$ cat config.mk
export PLATFORM = asap7
export DESIGN_NAME = pyth_leg_solver
export DESIGN_NICKNAME = d
export VERILOG_FILES = /design/src/rtl/pyth_leg_solver.sv
export SDC_FILE = /design/constraint.sdc
export NUM_CORES = 1
export LEC_CHECK = 0
export ABC_AREA = 1
export BUFFER_PORTS_ARGS = -buffer_cell BUFx2_ASAP7_75t_R
export CAP_MARGIN = 20
export CORE_MARGIN = 2.5
export CORE_UTILIZATION = 30
export CORNER = BC
export DETAILED_ROUTE_END_ITERATION = 8
export GPL_TIMING_DRIVEN = 0
export SYNTH_ARGS = -nofsm -noshare
export SYNTH_HDL_FRONTEND = slang
export SYNTH_SLANG_ARGS = --single-unit
$ cat constraint.sdc
# times in ps, capacitances in fF
create_clock -name clk -period 340 [get_ports clk]
set_input_delay 51 -clock clk [delete_from_list [all_inputs] [get_ports clk]]
set_output_delay 51 -clock clk [all_outputs]
set_load 5 [all_outputs]
$ cat src/rtl/pyth_leg_solver.sv
// pyth_leg_solver: iterative, multiplier-free y = floor(sqrt(r^2 - x^2)) with start/busy/done handshake
//   clk, rst_n (async active-low), ena (global clock enable)
//   start, hyp_in (r), leg_in (x)  -> request and operands, accepted only in IDLE
//   busy, done (one-cycle pulse), leg_out (result y), invalid (x > r)
module pyth_leg_solver #(
  parameter int W = 8
) (
  input  logic         clk,
  input  logic         rst_n,
  input  logic         ena,
  input  logic         start,
  input  logic [W-1:0] hyp_in,
  input  logic [W-1:0] leg_in,
  output logic         busy,
  output logic         done,
  output logic [W-1:0] leg_out,
  output logic         invalid
);
  localparam int CW = $clog2(W) + 1;
  typedef enum logic [2:0] {IDLE, SQ_H, SQ_L, DIFF, ROOT, DONE} state_t;
  state_t state, state_nxt;
  logic [W-1:0]   r, x, root, m, root_nxt;
  logic [2*W-1:0] acc, r2, rad, term, sum;
  logic [W+3:0]   rem, cand, test, rem_nxt;
  logic [CW-1:0]  cnt;
  logic           last, ge;
  // shared shift-add squarer: the operand being squared is also its own multiplier
  assign m    = state == SQ_H ? r : x;
  assign last = cnt == CW'(W - 1);
  assign term = m[cnt[CW-2:0]] ? ({{W{1'b0}}, m} << cnt) : '0;
  assign sum  = acc + term;
  // restoring square-root digit: bring down two radicand bits, try subtracting 4*root+1
  assign cand     = {rem[W+1:0], rad[2*W-1 -: 2]};
  assign test     = {2'b00, root, 2'b01};
  assign ge       = cand >= test;
  assign rem_nxt  = ge ? cand - test : cand;
  assign root_nxt = {root[W-2:0], ge};
  assign busy = state != IDLE;
  assign done = state == DONE;
  always_ff @(posedge clk or negedge rst_n)
    if (!rst_n) state <= IDLE;
    else if (ena) state <= state_nxt;
  always_comb begin
    state_nxt = state;
    case (state)
      IDLE:    state_nxt = start ? SQ_H : IDLE;
      SQ_H:    state_nxt = last ? SQ_L : SQ_H;
      SQ_L:    state_nxt = last ? DIFF : SQ_L;
      DIFF:    state_nxt = x > r ? DONE : ROOT;
      ROOT:    state_nxt = last ? DONE : ROOT;
      default: state_nxt = IDLE;
    endcase
  end
  always_ff @(posedge clk or negedge rst_n) begin
    if (!rst_n) begin
      r       <= '0;
      x       <= '0;
      acc     <= '0;
      r2      <= '0;
      rad     <= '0;
      rem     <= '0;
      root    <= '0;
      cnt     <= '0;
      leg_out <= '0;
      invalid <= 1'b0;
    end else if (ena) begin
      case (state)
        IDLE: if (start) begin
          r   <= hyp_in;
          x   <= leg_in;
          acc <= '0;
          cnt <= '0;
        end
        SQ_H: begin
          acc <= last ? '0 : sum;
          r2  <= last ? sum : r2;
          cnt <= last ? '0 : cnt + 1'b1;
        end
        SQ_L: begin
          acc <= sum;
          cnt <= last ? '0 : cnt + 1'b1;
        end
        DIFF: if (x > r) begin
          leg_out <= '0;
          invalid <= 1'b1;
        end else begin
          rad  <= r2 - acc;
          rem  <= '0;
          root <= '0;
          cnt  <= '0;
        end
        ROOT: begin
          rad  <= rad << 2;
          rem  <= rem_nxt;
          root <= root_nxt;
          cnt  <= cnt + 1'b1;
          if (last) begin
            leg_out <= root_nxt;
            invalid <= 1'b0;
          end
        end
        default: ;
      endcase
    end
  end
endmodule

==> results of run 1 <==
logic make-up after synthesis:
logic type	after synthesis	share of synthesized area (%)
buf+inv	186	7.82
compound gates	328	28.8
fa+ha+maj	11	1.49
flops	98	29.4
other cells	1	0.0347
simple gates	318	25.1
xor+xnor	57	7.24
area by class of cell:
| type | instances | share of cell area [%] |
|---|---|---|
| flip-flops and latches | 98 | 24.9 |
| inverters | 150 | 4.61 |
| repair buffers | 105 | 6.79 |
| clock inverters | 7 | 0.920 |
| plain buffers | 36 | 2.10 |
| well taps | 150 | 2.94 |
| clock buffers | 9 | 0.617 |
| tie cells | 98 | 2.88 |
| multi-input cells | 714 | 54.2 |
power breakdown:
group,internal (uW),switching [uW],total (uW)
Combinational,1320,1660,2980
Clock,83.9,178,262
Sequential,606,174,781
Total,2010,2010,4020
synthesized netlist by cell type (8+ instances only):
| library cell | n |
|---|---|
| NAND2x2 | 10 |
| AO22x1 | 10 |
| NAND2x1 | 102 |
| AO21x1 | 82 |
| OAI21x1 | 83 |
| AND2x2 | 17 |
| NOR2x1 | 99 |
| AND3x1 | 46 |
| AOI21x1 | 96 |
| DFFASRHQNx1 | 98 |
| OA21x2 | 20 |
| NOR2x2 | 8 |
| XOR2x2 | 38 |
| OAI22x1 | 14 |
| XNOR2x2 | 19 |
| INVx1 | 143 |
| NAND3x1 | 19 |
| BUFx2 | 28 |
per-stage QoR:
step / hold WS (ps) / total power (uW) / utilization (%)
after CTS: 7.92 / 3900 / 35.2
after global placement: 38.3 / 3360 / 33.2
final: 9.04 / 4020 / 35.9
after floorplan: 34.1 / 3120 / -
after global routing: 6.24 / 4170 / 35.9
after detailed placement: 38.3 / 3380 / 33.3
routing by layer:
layer,global-route usage (%),part of all wire [%]
M2,12.1,43
M3,10.0,50
M4,1.10,5.2
M5,0.867,1.7
M6,0,0
M7,0,0
worst paths after layout:
path,start,endpoint,slack [ps],cells past startpoint
setup / recovery,state[0]$_DFFE_PN0P_,r2[13]$_DFFE_PN0P_,-12,21
hold / removal,rst_n,leg_out[7]$_DFFE_PN0P_,9,1
setup reg to reg,state[0]$_DFFE_PN0P_,r2[13]$_DFFE_PN0P_,-12,21
hold reg to reg,rem[9]$_DFFE_PN0P_,rem[9]$_DFFE_PN0P_,39,1
max in group asynchronous,rst_n,r2[13]$_DFFE_PN0P_,254,2
min in group clk,hyp_in[7],r[7]$_DFFE_PN0P_,16,3
what timing repair did:
action                     4_1_cts  5_1_grt
setup endpoints to repair       31       38
cloned                           2        0
pin swaps                       51       56
resized for setup               19       14
setup buffers                   44       27
registers in the layout, indices dropped and copies added, names as in the netlist:
| signal | count |
|---|---|
| invalid | 1 |
| rem | 10 |
| r2 | 16 |
| state | 3 |
| cnt | 4 |
| x | 8 |
| rad | 16 |
| acc | 16 |
| leg_out | 8 |
| root | 8 |
| r | 8 |
==> qor.csv, run 1 <==
stage,metric,value,unit
cts,clock sink total,98,
sta,final cycle utilization of the critical path,104,%
placed_design,placed inst area,138,um^2
power_and_ir_drop,Peak VDD IR,6480,uV
cts,clk slew on worst S/H paths,24,ps
sta,RSZ-0062 raised after global routing,yes,
finish,register area,37.1,um^2
route,Remaining DRCs,0,
yosys,area share of the largest cell type after synthesis,29.4,%
yosys,synthesized area per cell,0.126,um^2
yosys,sequential area share after synthesis,29.4,%
route,routed vias,9066,
global_routing,vias in the first global route,8319,
yosys,Synth area leaders,"DFFASRHQNx1 (29%), AOI21x1 (8.9%), OAI21x1 (7.7%), NAND2x1 (7.1%), NOR2x1 (6.9%)",
finish,Final Non-Filler Cells,1367,
finish,n_diodes,0,
route,Via density,6.63,
route,final WL,2.65,mm
sta,max-slew violation count,0,
hold_path,Hold Crit Class,input port to async pin,
placed_design,RD Place Congestion,0.559,
floorplan,Initial Util,30.5,%
sta,upper clock frequency limit,2.84,GHz
route,Antenna Nets Post-Route,0,
sta,Setup Skew,6.38,ps
yosys,Synth cell types,37,
cts,clock root buffer,BUFx4,
yosys,YS warnings,1,
sta,setup ws final,-12.2,ps
yosys,Cells after Synth,999,
cts,CTS Buf Count,9,
yosys,Synth Register Bits,98,
cts,CTS hold repair buffers,0,
job,max-cap viol count,0,
setup_path,Worst path most repeated cell,AOI21x1,
finish,"most common cell after layout, fill and taps aside",INVx1,
route,M4 wire len,139,um
finish,share of cells above drive strength 1,26.5,%
floorplan,I/O Pins,31,
placed_design,Placed Cells,1278,
cts,clock latency on the worst-skew pair,55,ps
global_routing,largest net degree at the start of global routing,41,
status,failing checks,setup timing,
yosys,share of flip-flops with an asynchronous set or reset,100,%
setup_path,worst-path fanout max,6,
setup_path,CP required,379,ps
setup_path,crit end category,register,
finish,fill cell count,2016,
status,run status,"finished, violations left",
setup_path,critical-path cell list,"BUFx6f, INVx5, NAND3x2, BUFx6f, NOR2x2, OAI21x1, AOI21x1, OAI21x1, AOI21x1, BUFx3, AOI21x1, INVx1, NAND2x2, INVx2, NAND2x2, BUFx6f, NOR2x2, AND3x1, OAI21x1, NAND2x1, AOI21x1",
placed_design,dpl ws,-53.4,ps
sta,TNS Setup,-179,ps
setup_path,CP Data Arrival Time,391,ps
finish,fin nets,1238,
floorplan,core region area,414,um^2
setup_path,crit path kind,register to register,
floorplan,die width,25.5,um
setup_path,"delay-heaviest family, CP",buffers and inverters,
finish,Multi-input gate area,80.7,um^2
power_and_ir_drop,Leak,0.0865,uW
setup_path,"Max stage delay cell, worst path",DFFASRHQNx1,
route,Wirelength per Cell,1.94,um
route,Iteration-0 DRC Markers,146,
route,M2 WL,1.13,mm
sta,normalized max-slew margin,67.1,%
cts,Max Root-Sink Buffers,2,
global_routing,Total GRT Usage,4.98,%
sta,final hold vios,0,
floorplan,die area,651,um^2
cts,Max H-tree Level,3,
placed_design,placed wire-length estimate,2.17,mm
yosys,cell taking the most area after synthesis,DFFASRHQNx1,
finish,Area Overhead vs Synth,18.0,%
setup_path,Bufs and invs on worst path,7,
sta,Final setup viols,21,
floorplan,Die Span Y,25.5,um
route,M3 wire length,1.33,mm
route,drt first pass iters,4,
setup_path,Critical Path Max Stage Delay,48,ps
setup_path,Critical Path Source Type,register,
global_routing,first-pass GRT wire length,4.24,mm
sta,Slew @ Worst Pin,105,ps
power_and_ir_drop,PD cells,27000,nW/um^2
sta,fin crit period,352,ps
global_routing,Congestion Overflow GR,0,
yosys,Synth Flop Type,DFFASRHQNx1,
finish,Final Cell Area,149,um^2
floorplan,row cnt,75,
finish,highest-count cells in the layout ignoring fill and taps,"INVx1 (138), DFFASRHQNx1 (98), TIEHIx1 (98)",
placed_design,Port-buffer cells,30,
cts,TritonCTS clock tree,built,
yosys,netlist area before placement,126,um^2
(Power assumes the default switching activity.)
==> run 2: changes to the inputs <==
Settings changed: CTS_CLUSTER_DIAMETER from default to 50, SKIP_CTS_REPAIR_TIMING from default to 1.
==> qor.csv, run 2 (synthesis results as in run 1) <==
stage,metric,value,unit
floorplan,core region area,414,um^2
power_and_ir_drop,Leak,0.0850,uW
finish,Final Non-Filler Cells,1357,
placed_design,Port-buffer cells,30,
sta,fin crit period,357,ps
sta,max-slew violation count,0,
floorplan,I/O Pins,31,
global_routing,Congestion Overflow GR,0,
route,Wirelength per Cell,1.95,um
cts,Max Root-Sink Buffers,2,
cts,TritonCTS clock tree,built,
global_routing,M2 GRT Util,11.8,%
floorplan,die width,25.5,um
sta,final cycle utilization of the critical path,105,%
cts,clk slew on worst S/H paths,24,ps
global_routing,first-pass GRT wire length,4.13,mm
setup_path,R2R Path End,r2[12]$_DFFE_PN0P_,
route,Remaining DRCs,0,
route,Iteration-0 DRC Markers,144,
route,M3 wire length,1.32,mm
finish,fin nets,1228,
finish,n_diodes,0,
setup_path,reg-to-reg startpoint,state[0]$_DFFE_PN0P_,
floorplan,die area,651,um^2
finish,register area,37.1,um^2
power_and_ir_drop,Peak VDD IR,6070,uV
setup_path,Worst Reg-to-Reg Cells,19,
route,Via density,6.67,
sta,Setup Skew,5.23,ps
sta,setup ws final,-16.6,ps
sta,Final setup viols,24,
finish,Multi-input gate area,80.7,um^2
route,M4 wire len,140,um
cts,CTS Buf Count,9,
sta,TNS Setup,-257,ps
setup_path,worst-path fanout max,6,
placed_design,RD Place Congestion,0.559,
finish,"most common cell after layout, fill and taps aside",INVx1,
sta,final hold vios,0,
global_routing,vias in the first global route,8083,
setup_path,R2R setup slack,-17,ps
power_and_ir_drop,PD cells,26800,nW/um^2
sta,RSZ-0062 raised after global routing,yes,
cts,clock root buffer,BUFx4,
floorplan,Die Span Y,25.5,um
sta,Slew @ Worst Pin,103,ps
placed_design,dpl ws,-53.4,ps
cts,Max H-tree Level,3,
setup_path,crit path to,r2[12]$_DFFE_PN0P_,
finish,highest-count cells in the layout ignoring fill and taps,"INVx1 (135), DFFASRHQNx1 (98), TIEHIx1 (98)",
route,drt first pass iters,4,
cts,clock sink total,98,
route,Antenna Nets Post-Route,0,
setup_path,crit end category,register,
placed_design,placed wire-length estimate,2.17,mm
route,final WL,2.64,mm
global_routing,GR Util M3,9.77,%
setup_path,Critical Path Source Type,register,
sta,normalized max-slew margin,67.8,%
floorplan,Initial Util,30.5,%
setup_path,Setup crit start,state[0]$_DFFE_PN0P_,
finish,Area Overhead vs Synth,17.0,%
status,run status,"finished, violations left",
setup_path,crit path kind,register to register,
setup_path,CP required,379,ps
global_routing,largest net degree at the start of global routing,41,
status,failing checks,setup timing,
floorplan,row cnt,75,
global_routing,GRT busiest layer,M2,
global_routing,grt M4 use,1.10,%
job,max-cap viol count,0,
finish,Regs by FF count,"acc (16), r2 (16), rad (16)",
finish,fill cell count,2017,
sta,upper clock frequency limit,2.80,GHz
placed_design,Placed Cells,1278,
route,M2 WL,1.14,mm
cts,clock latency on the worst-skew pair,54,ps
setup_path,CP Data Arrival Time,395,ps
global_routing,Total GRT Usage,4.87,%
power_and_ir_drop,PnR Total Power,3960,uW
hold_path,Hold Crit Class,input port to async pin,
finish,share of cells above drive strength 1,26.1,%
route,routed vias,9048,
## run 2: cell types whose count changed in the layout (fill, tap and decap cells not counted), moves of 2 or more
cell	delta
BUFx3	-6
BUFx6f	-2
INVx1	-3
INVx2	+3
## run 2: worst max-delay path, cell delays in order, from the launching register on
cell and delay [ps]:
DFFASRHQNx1 48, BUFx6f 18, INVx5 7, NAND3x2 13, BUFx6f 18, NOR2x1 11
OAI21x1 15, AOI21x1 11, OAI21x1 18, AOI21x1 25, BUFx3 21, NAND2x1 8
XOR2x2 29, NOR2x2 15, AND2x4 19, NAND2x2 9, NOR2x1 11, NOR3x1 10
NOR2x1 15, AOI21x1 11
## run 2: power by group
| part | internal, uW | switching, uW | total (uW) |
|---|---|---|---|
| clock network | 84.0 | 178 | 262 |
| registers | 606 | 178 | 784 |
| logic | 1280 | 1640 | 2920 |
| total | 1970 | 2000 | 3960 |
## run 2: stage by stage
stage | cell area (um^2) | util (%) | hold slack [ps]
after floorplan | 131 | - | 34.1
after global placement | 137 | 33.2 | 38.3
after detailed placement | 138 | 33.3 | 38.3
after CTS | 140 | 33.9 | 7.92
after global routing | 148 | 35.6 | 6.24
final | 148 | 35.6 | 9.02
## run 2: layer usage
layer / vias to the layer above / part of all wire [%]
M7: - / 0
M6: 0 / 0
M5: 0 / 1.7
M4: 31 / 5.3
M3: 291 / 50
M2: 5156 / 43
M1: 3570 / -
## run 2: final cells by class
cell class	instances	share of cell area [%]
plain buffers	36	2.12
clock buffers	9	0.622
clock inverters	7	0.928
inverters	150	4.66
multi-input cells	714	54.6
flip-flops and latches	98	25.2
well taps	150	2.96
tie cells	98	2.90
repair buffers	95	6.04
## run 2: worst min path at each step
stage and to:
2_1_floorplan acc[0]$_DFFE_PN0P_, 3_3_place_gp rem[9]$_DFFE_PN0P_, 3_5_place_dp rem[9]$_DFFE_PN0P_, 4_1_cts leg_out[7]$_DFFE_PN0P_
5_1_grt leg_out[7]$_DFFE_PN0P_, 6_report leg_out[7]$_DFFE_PN0P_
==> run 3: changes to the inputs <==
Settings changed: PLACE_DENSITY from default to 0.48.
==> qor.csv, run 3 (synthesis results as in run 1) <==
stage,metric,value,unit
route,Wirelength per Cell,2.13,um
finish,"most common cell after layout, fill and taps aside",INVx1,
floorplan,die width,25.5,um
floorplan,core region area,414,um^2
finish,Finished Core Util,35.2,%
sta,RSZ-0062 raised after global routing,yes,
floorplan,I/O Pins,31,
cts,clock sink total,98,
placed_design,RD Place Congestion,0.560,
route,drt first pass iters,3,
cts,clock latency on the worst-skew pair,56,ps
sta,setup ws final,-20.8,ps
sta,final hold vios,0,
sta,normalized max-slew margin,61.2,%
status,failing checks,setup timing,
power_and_ir_drop,Leak,0.0833,uW
setup_path,crit path kind,register to register,
placed_design,placed inst area,138,um^2
setup_path,"delay-heaviest family, CP",simple AND/OR/NAND/NOR gates,
global_routing,vias in the first global route,8211,
cts,TritonCTS clock tree,built,
setup_path,R2R Path End,acc[12]$_DFFE_PN0P_,
finish,Final Non-Filler Cells,1351,
route,Remaining DRCs,0,
global_routing,first-pass GRT wire length,4.45,mm
setup_path,Worst Reg-to-Reg Cells,19,
placed_design,Placed Cells,1278,
cts,CTS Buf Count,9,
cts,clock root buffer,BUFx4,
placed_design,placed wire-length estimate,2.36,mm
setup_path,R2R setup slack,-21,ps
route,Via density,6.71,
placed_design,Port-buffer cells,30,
finish,highest-count cells in the layout ignoring fill and taps,"INVx1 (138), DFFASRHQNx1 (98), TIEHIx1 (98)",
cts,clk slew on worst S/H paths,26,ps
setup_path,CP required,377,ps
floorplan,row cnt,75,
sta,max-slew violation count,0,
global_routing,largest net degree at the start of global routing,38,
sta,Slew @ Worst Pin,124,ps
finish,Regs by FF count,"acc (16), r2 (16), rad (16)",
route,final WL,2.88,mm
route,routed vias,9066,
sta,final cycle utilization of the critical path,106,%
job,max-cap viol count,0,
floorplan,die area,651,um^2
finish,n_diodes,0,
setup_path,Critical Path Max Stage Delay,45,ps
finish,share of cells above drive strength 1,24.9,%
sta,TNS Setup,-356,ps
power_and_ir_drop,Peak VDD IR,5500,uV
setup_path,"Max stage delay cell, worst path",DFFASRHQNx1,
power_and_ir_drop,PD cells,26600,nW/um^2
route,Iteration-0 DRC Markers,152,
sta,upper clock frequency limit,2.77,GHz
global_routing,Congestion Overflow GR,0,
setup_path,reg-to-reg startpoint,state[0]$_DFFE_PN0P_,
setup_path,CP Data Arrival Time,398,ps
sta,Final setup viols,25,
cts,Max Root-Sink Buffers,2,
finish,Area Overhead vs Synth,15.6,%
route,Antenna Nets Post-Route,0,
floorplan,Die Span Y,25.5,um
setup_path,crit end category,register,
sta,fin crit period,361,ps
setup_path,Bufs and invs on worst path,4,
cts,Max H-tree Level,3,
floorplan,Initial Util,30.5,%
setup_path,critical-path cell list,"BUFx6f, INVx5, NAND3x2, BUFx6f, NOR2x1, OAI21x1, AOI21x1, OAI21x1, AOI21x1, BUFx3, NAND2x1, XOR2x2, NOR2x2, AND2x4, NAND2x2, NOR2x1, NOR3x1, NOR2x1, OAI21x1",
finish,Final Cell Area,146,um^2
status,run status,"finished, violations left",
global_routing,Total GRT Usage,5.36,%
setup_path,Critical Path Source Type,register,
hold_path,Hold Crit Class,input port to async pin,
finish,fin nets,1223,
sta,Setup Skew,7.66,ps
setup_path,worst-path fanout max,6,
==> run 3: worst max-delay path by stage <==
| stage | from | end | depth (start not counted) |
|---|---|---|---|
| global placement | state[0]$_DFFE_PN0P_ | acc[12]$_DFFE_PN0P_ | 19 |
| floorplan | state[1]$_DFFE_PN0P_ | acc[6]$_DFFE_PN0P_ | 17 |
| global route | state[0]$_DFFE_PN0P_ | acc[12]$_DFFE_PN0P_ | 20 |
| finish | state[0]$_DFFE_PN0P_ | acc[12]$_DFFE_PN0P_ | 19 |
| detailed placement | state[0]$_DFFE_PN0P_ | acc[12]$_DFFE_PN0P_ | 19 |
| CTS | state[0]$_DFFE_PN0P_ | acc[12]$_DFFE_PN0P_ | 19 |
==> run 3: final cells by class <==
cell class | instances | area [um^2]
multi-input combinational | 714 | 80.1
fill | 2143 | 269
sequential | 98 | 37.1
tie | 98 | 4.29
clock inverter | 6 | 0.831
buffer | 36 | 3.13
inverter | 150 | 6.84
clock buffer | 9 | 0.919
timing repair buffer | 90 | 8.21
tap | 150 | 4.37
==> run 3: metrics by stage <==
| stage | hold slack (ps) | power, uW | setup WS, ps |
|---|---|---|---|
| after floorplan | 34.1 | 3120 | -17.0 |
| after global placement | 38.9 | 3400 | -55.9 |
| after detailed placement | 39.1 | 3400 | -56.7 |
| after CTS | 10.0 | 3650 | -62.8 |
| after global routing | 9.55 | 4050 | -35.5 |
| final | 10.5 | 3880 | -20.8 |
==> run 3: power by group <==
group | switching, uW | total [uW] | internal (uW)
logic | 1610 | 2840 | 1230
registers | 179 | 785 | 606
clock network | 174 | 253 | 78.6
==> run 3: layer usage <==
metal / vias up / track usage, % / wire length (um)
M7: - / 0 / 0
M6: 0 / 0 / 0
M5: 0 / 1.36 / 70
M4: 41 / 0.962 / 113
M3: 257 / 10.6 / 1400
M2: 5206 / 13.0 / 1290
M1: 3562 / - / -
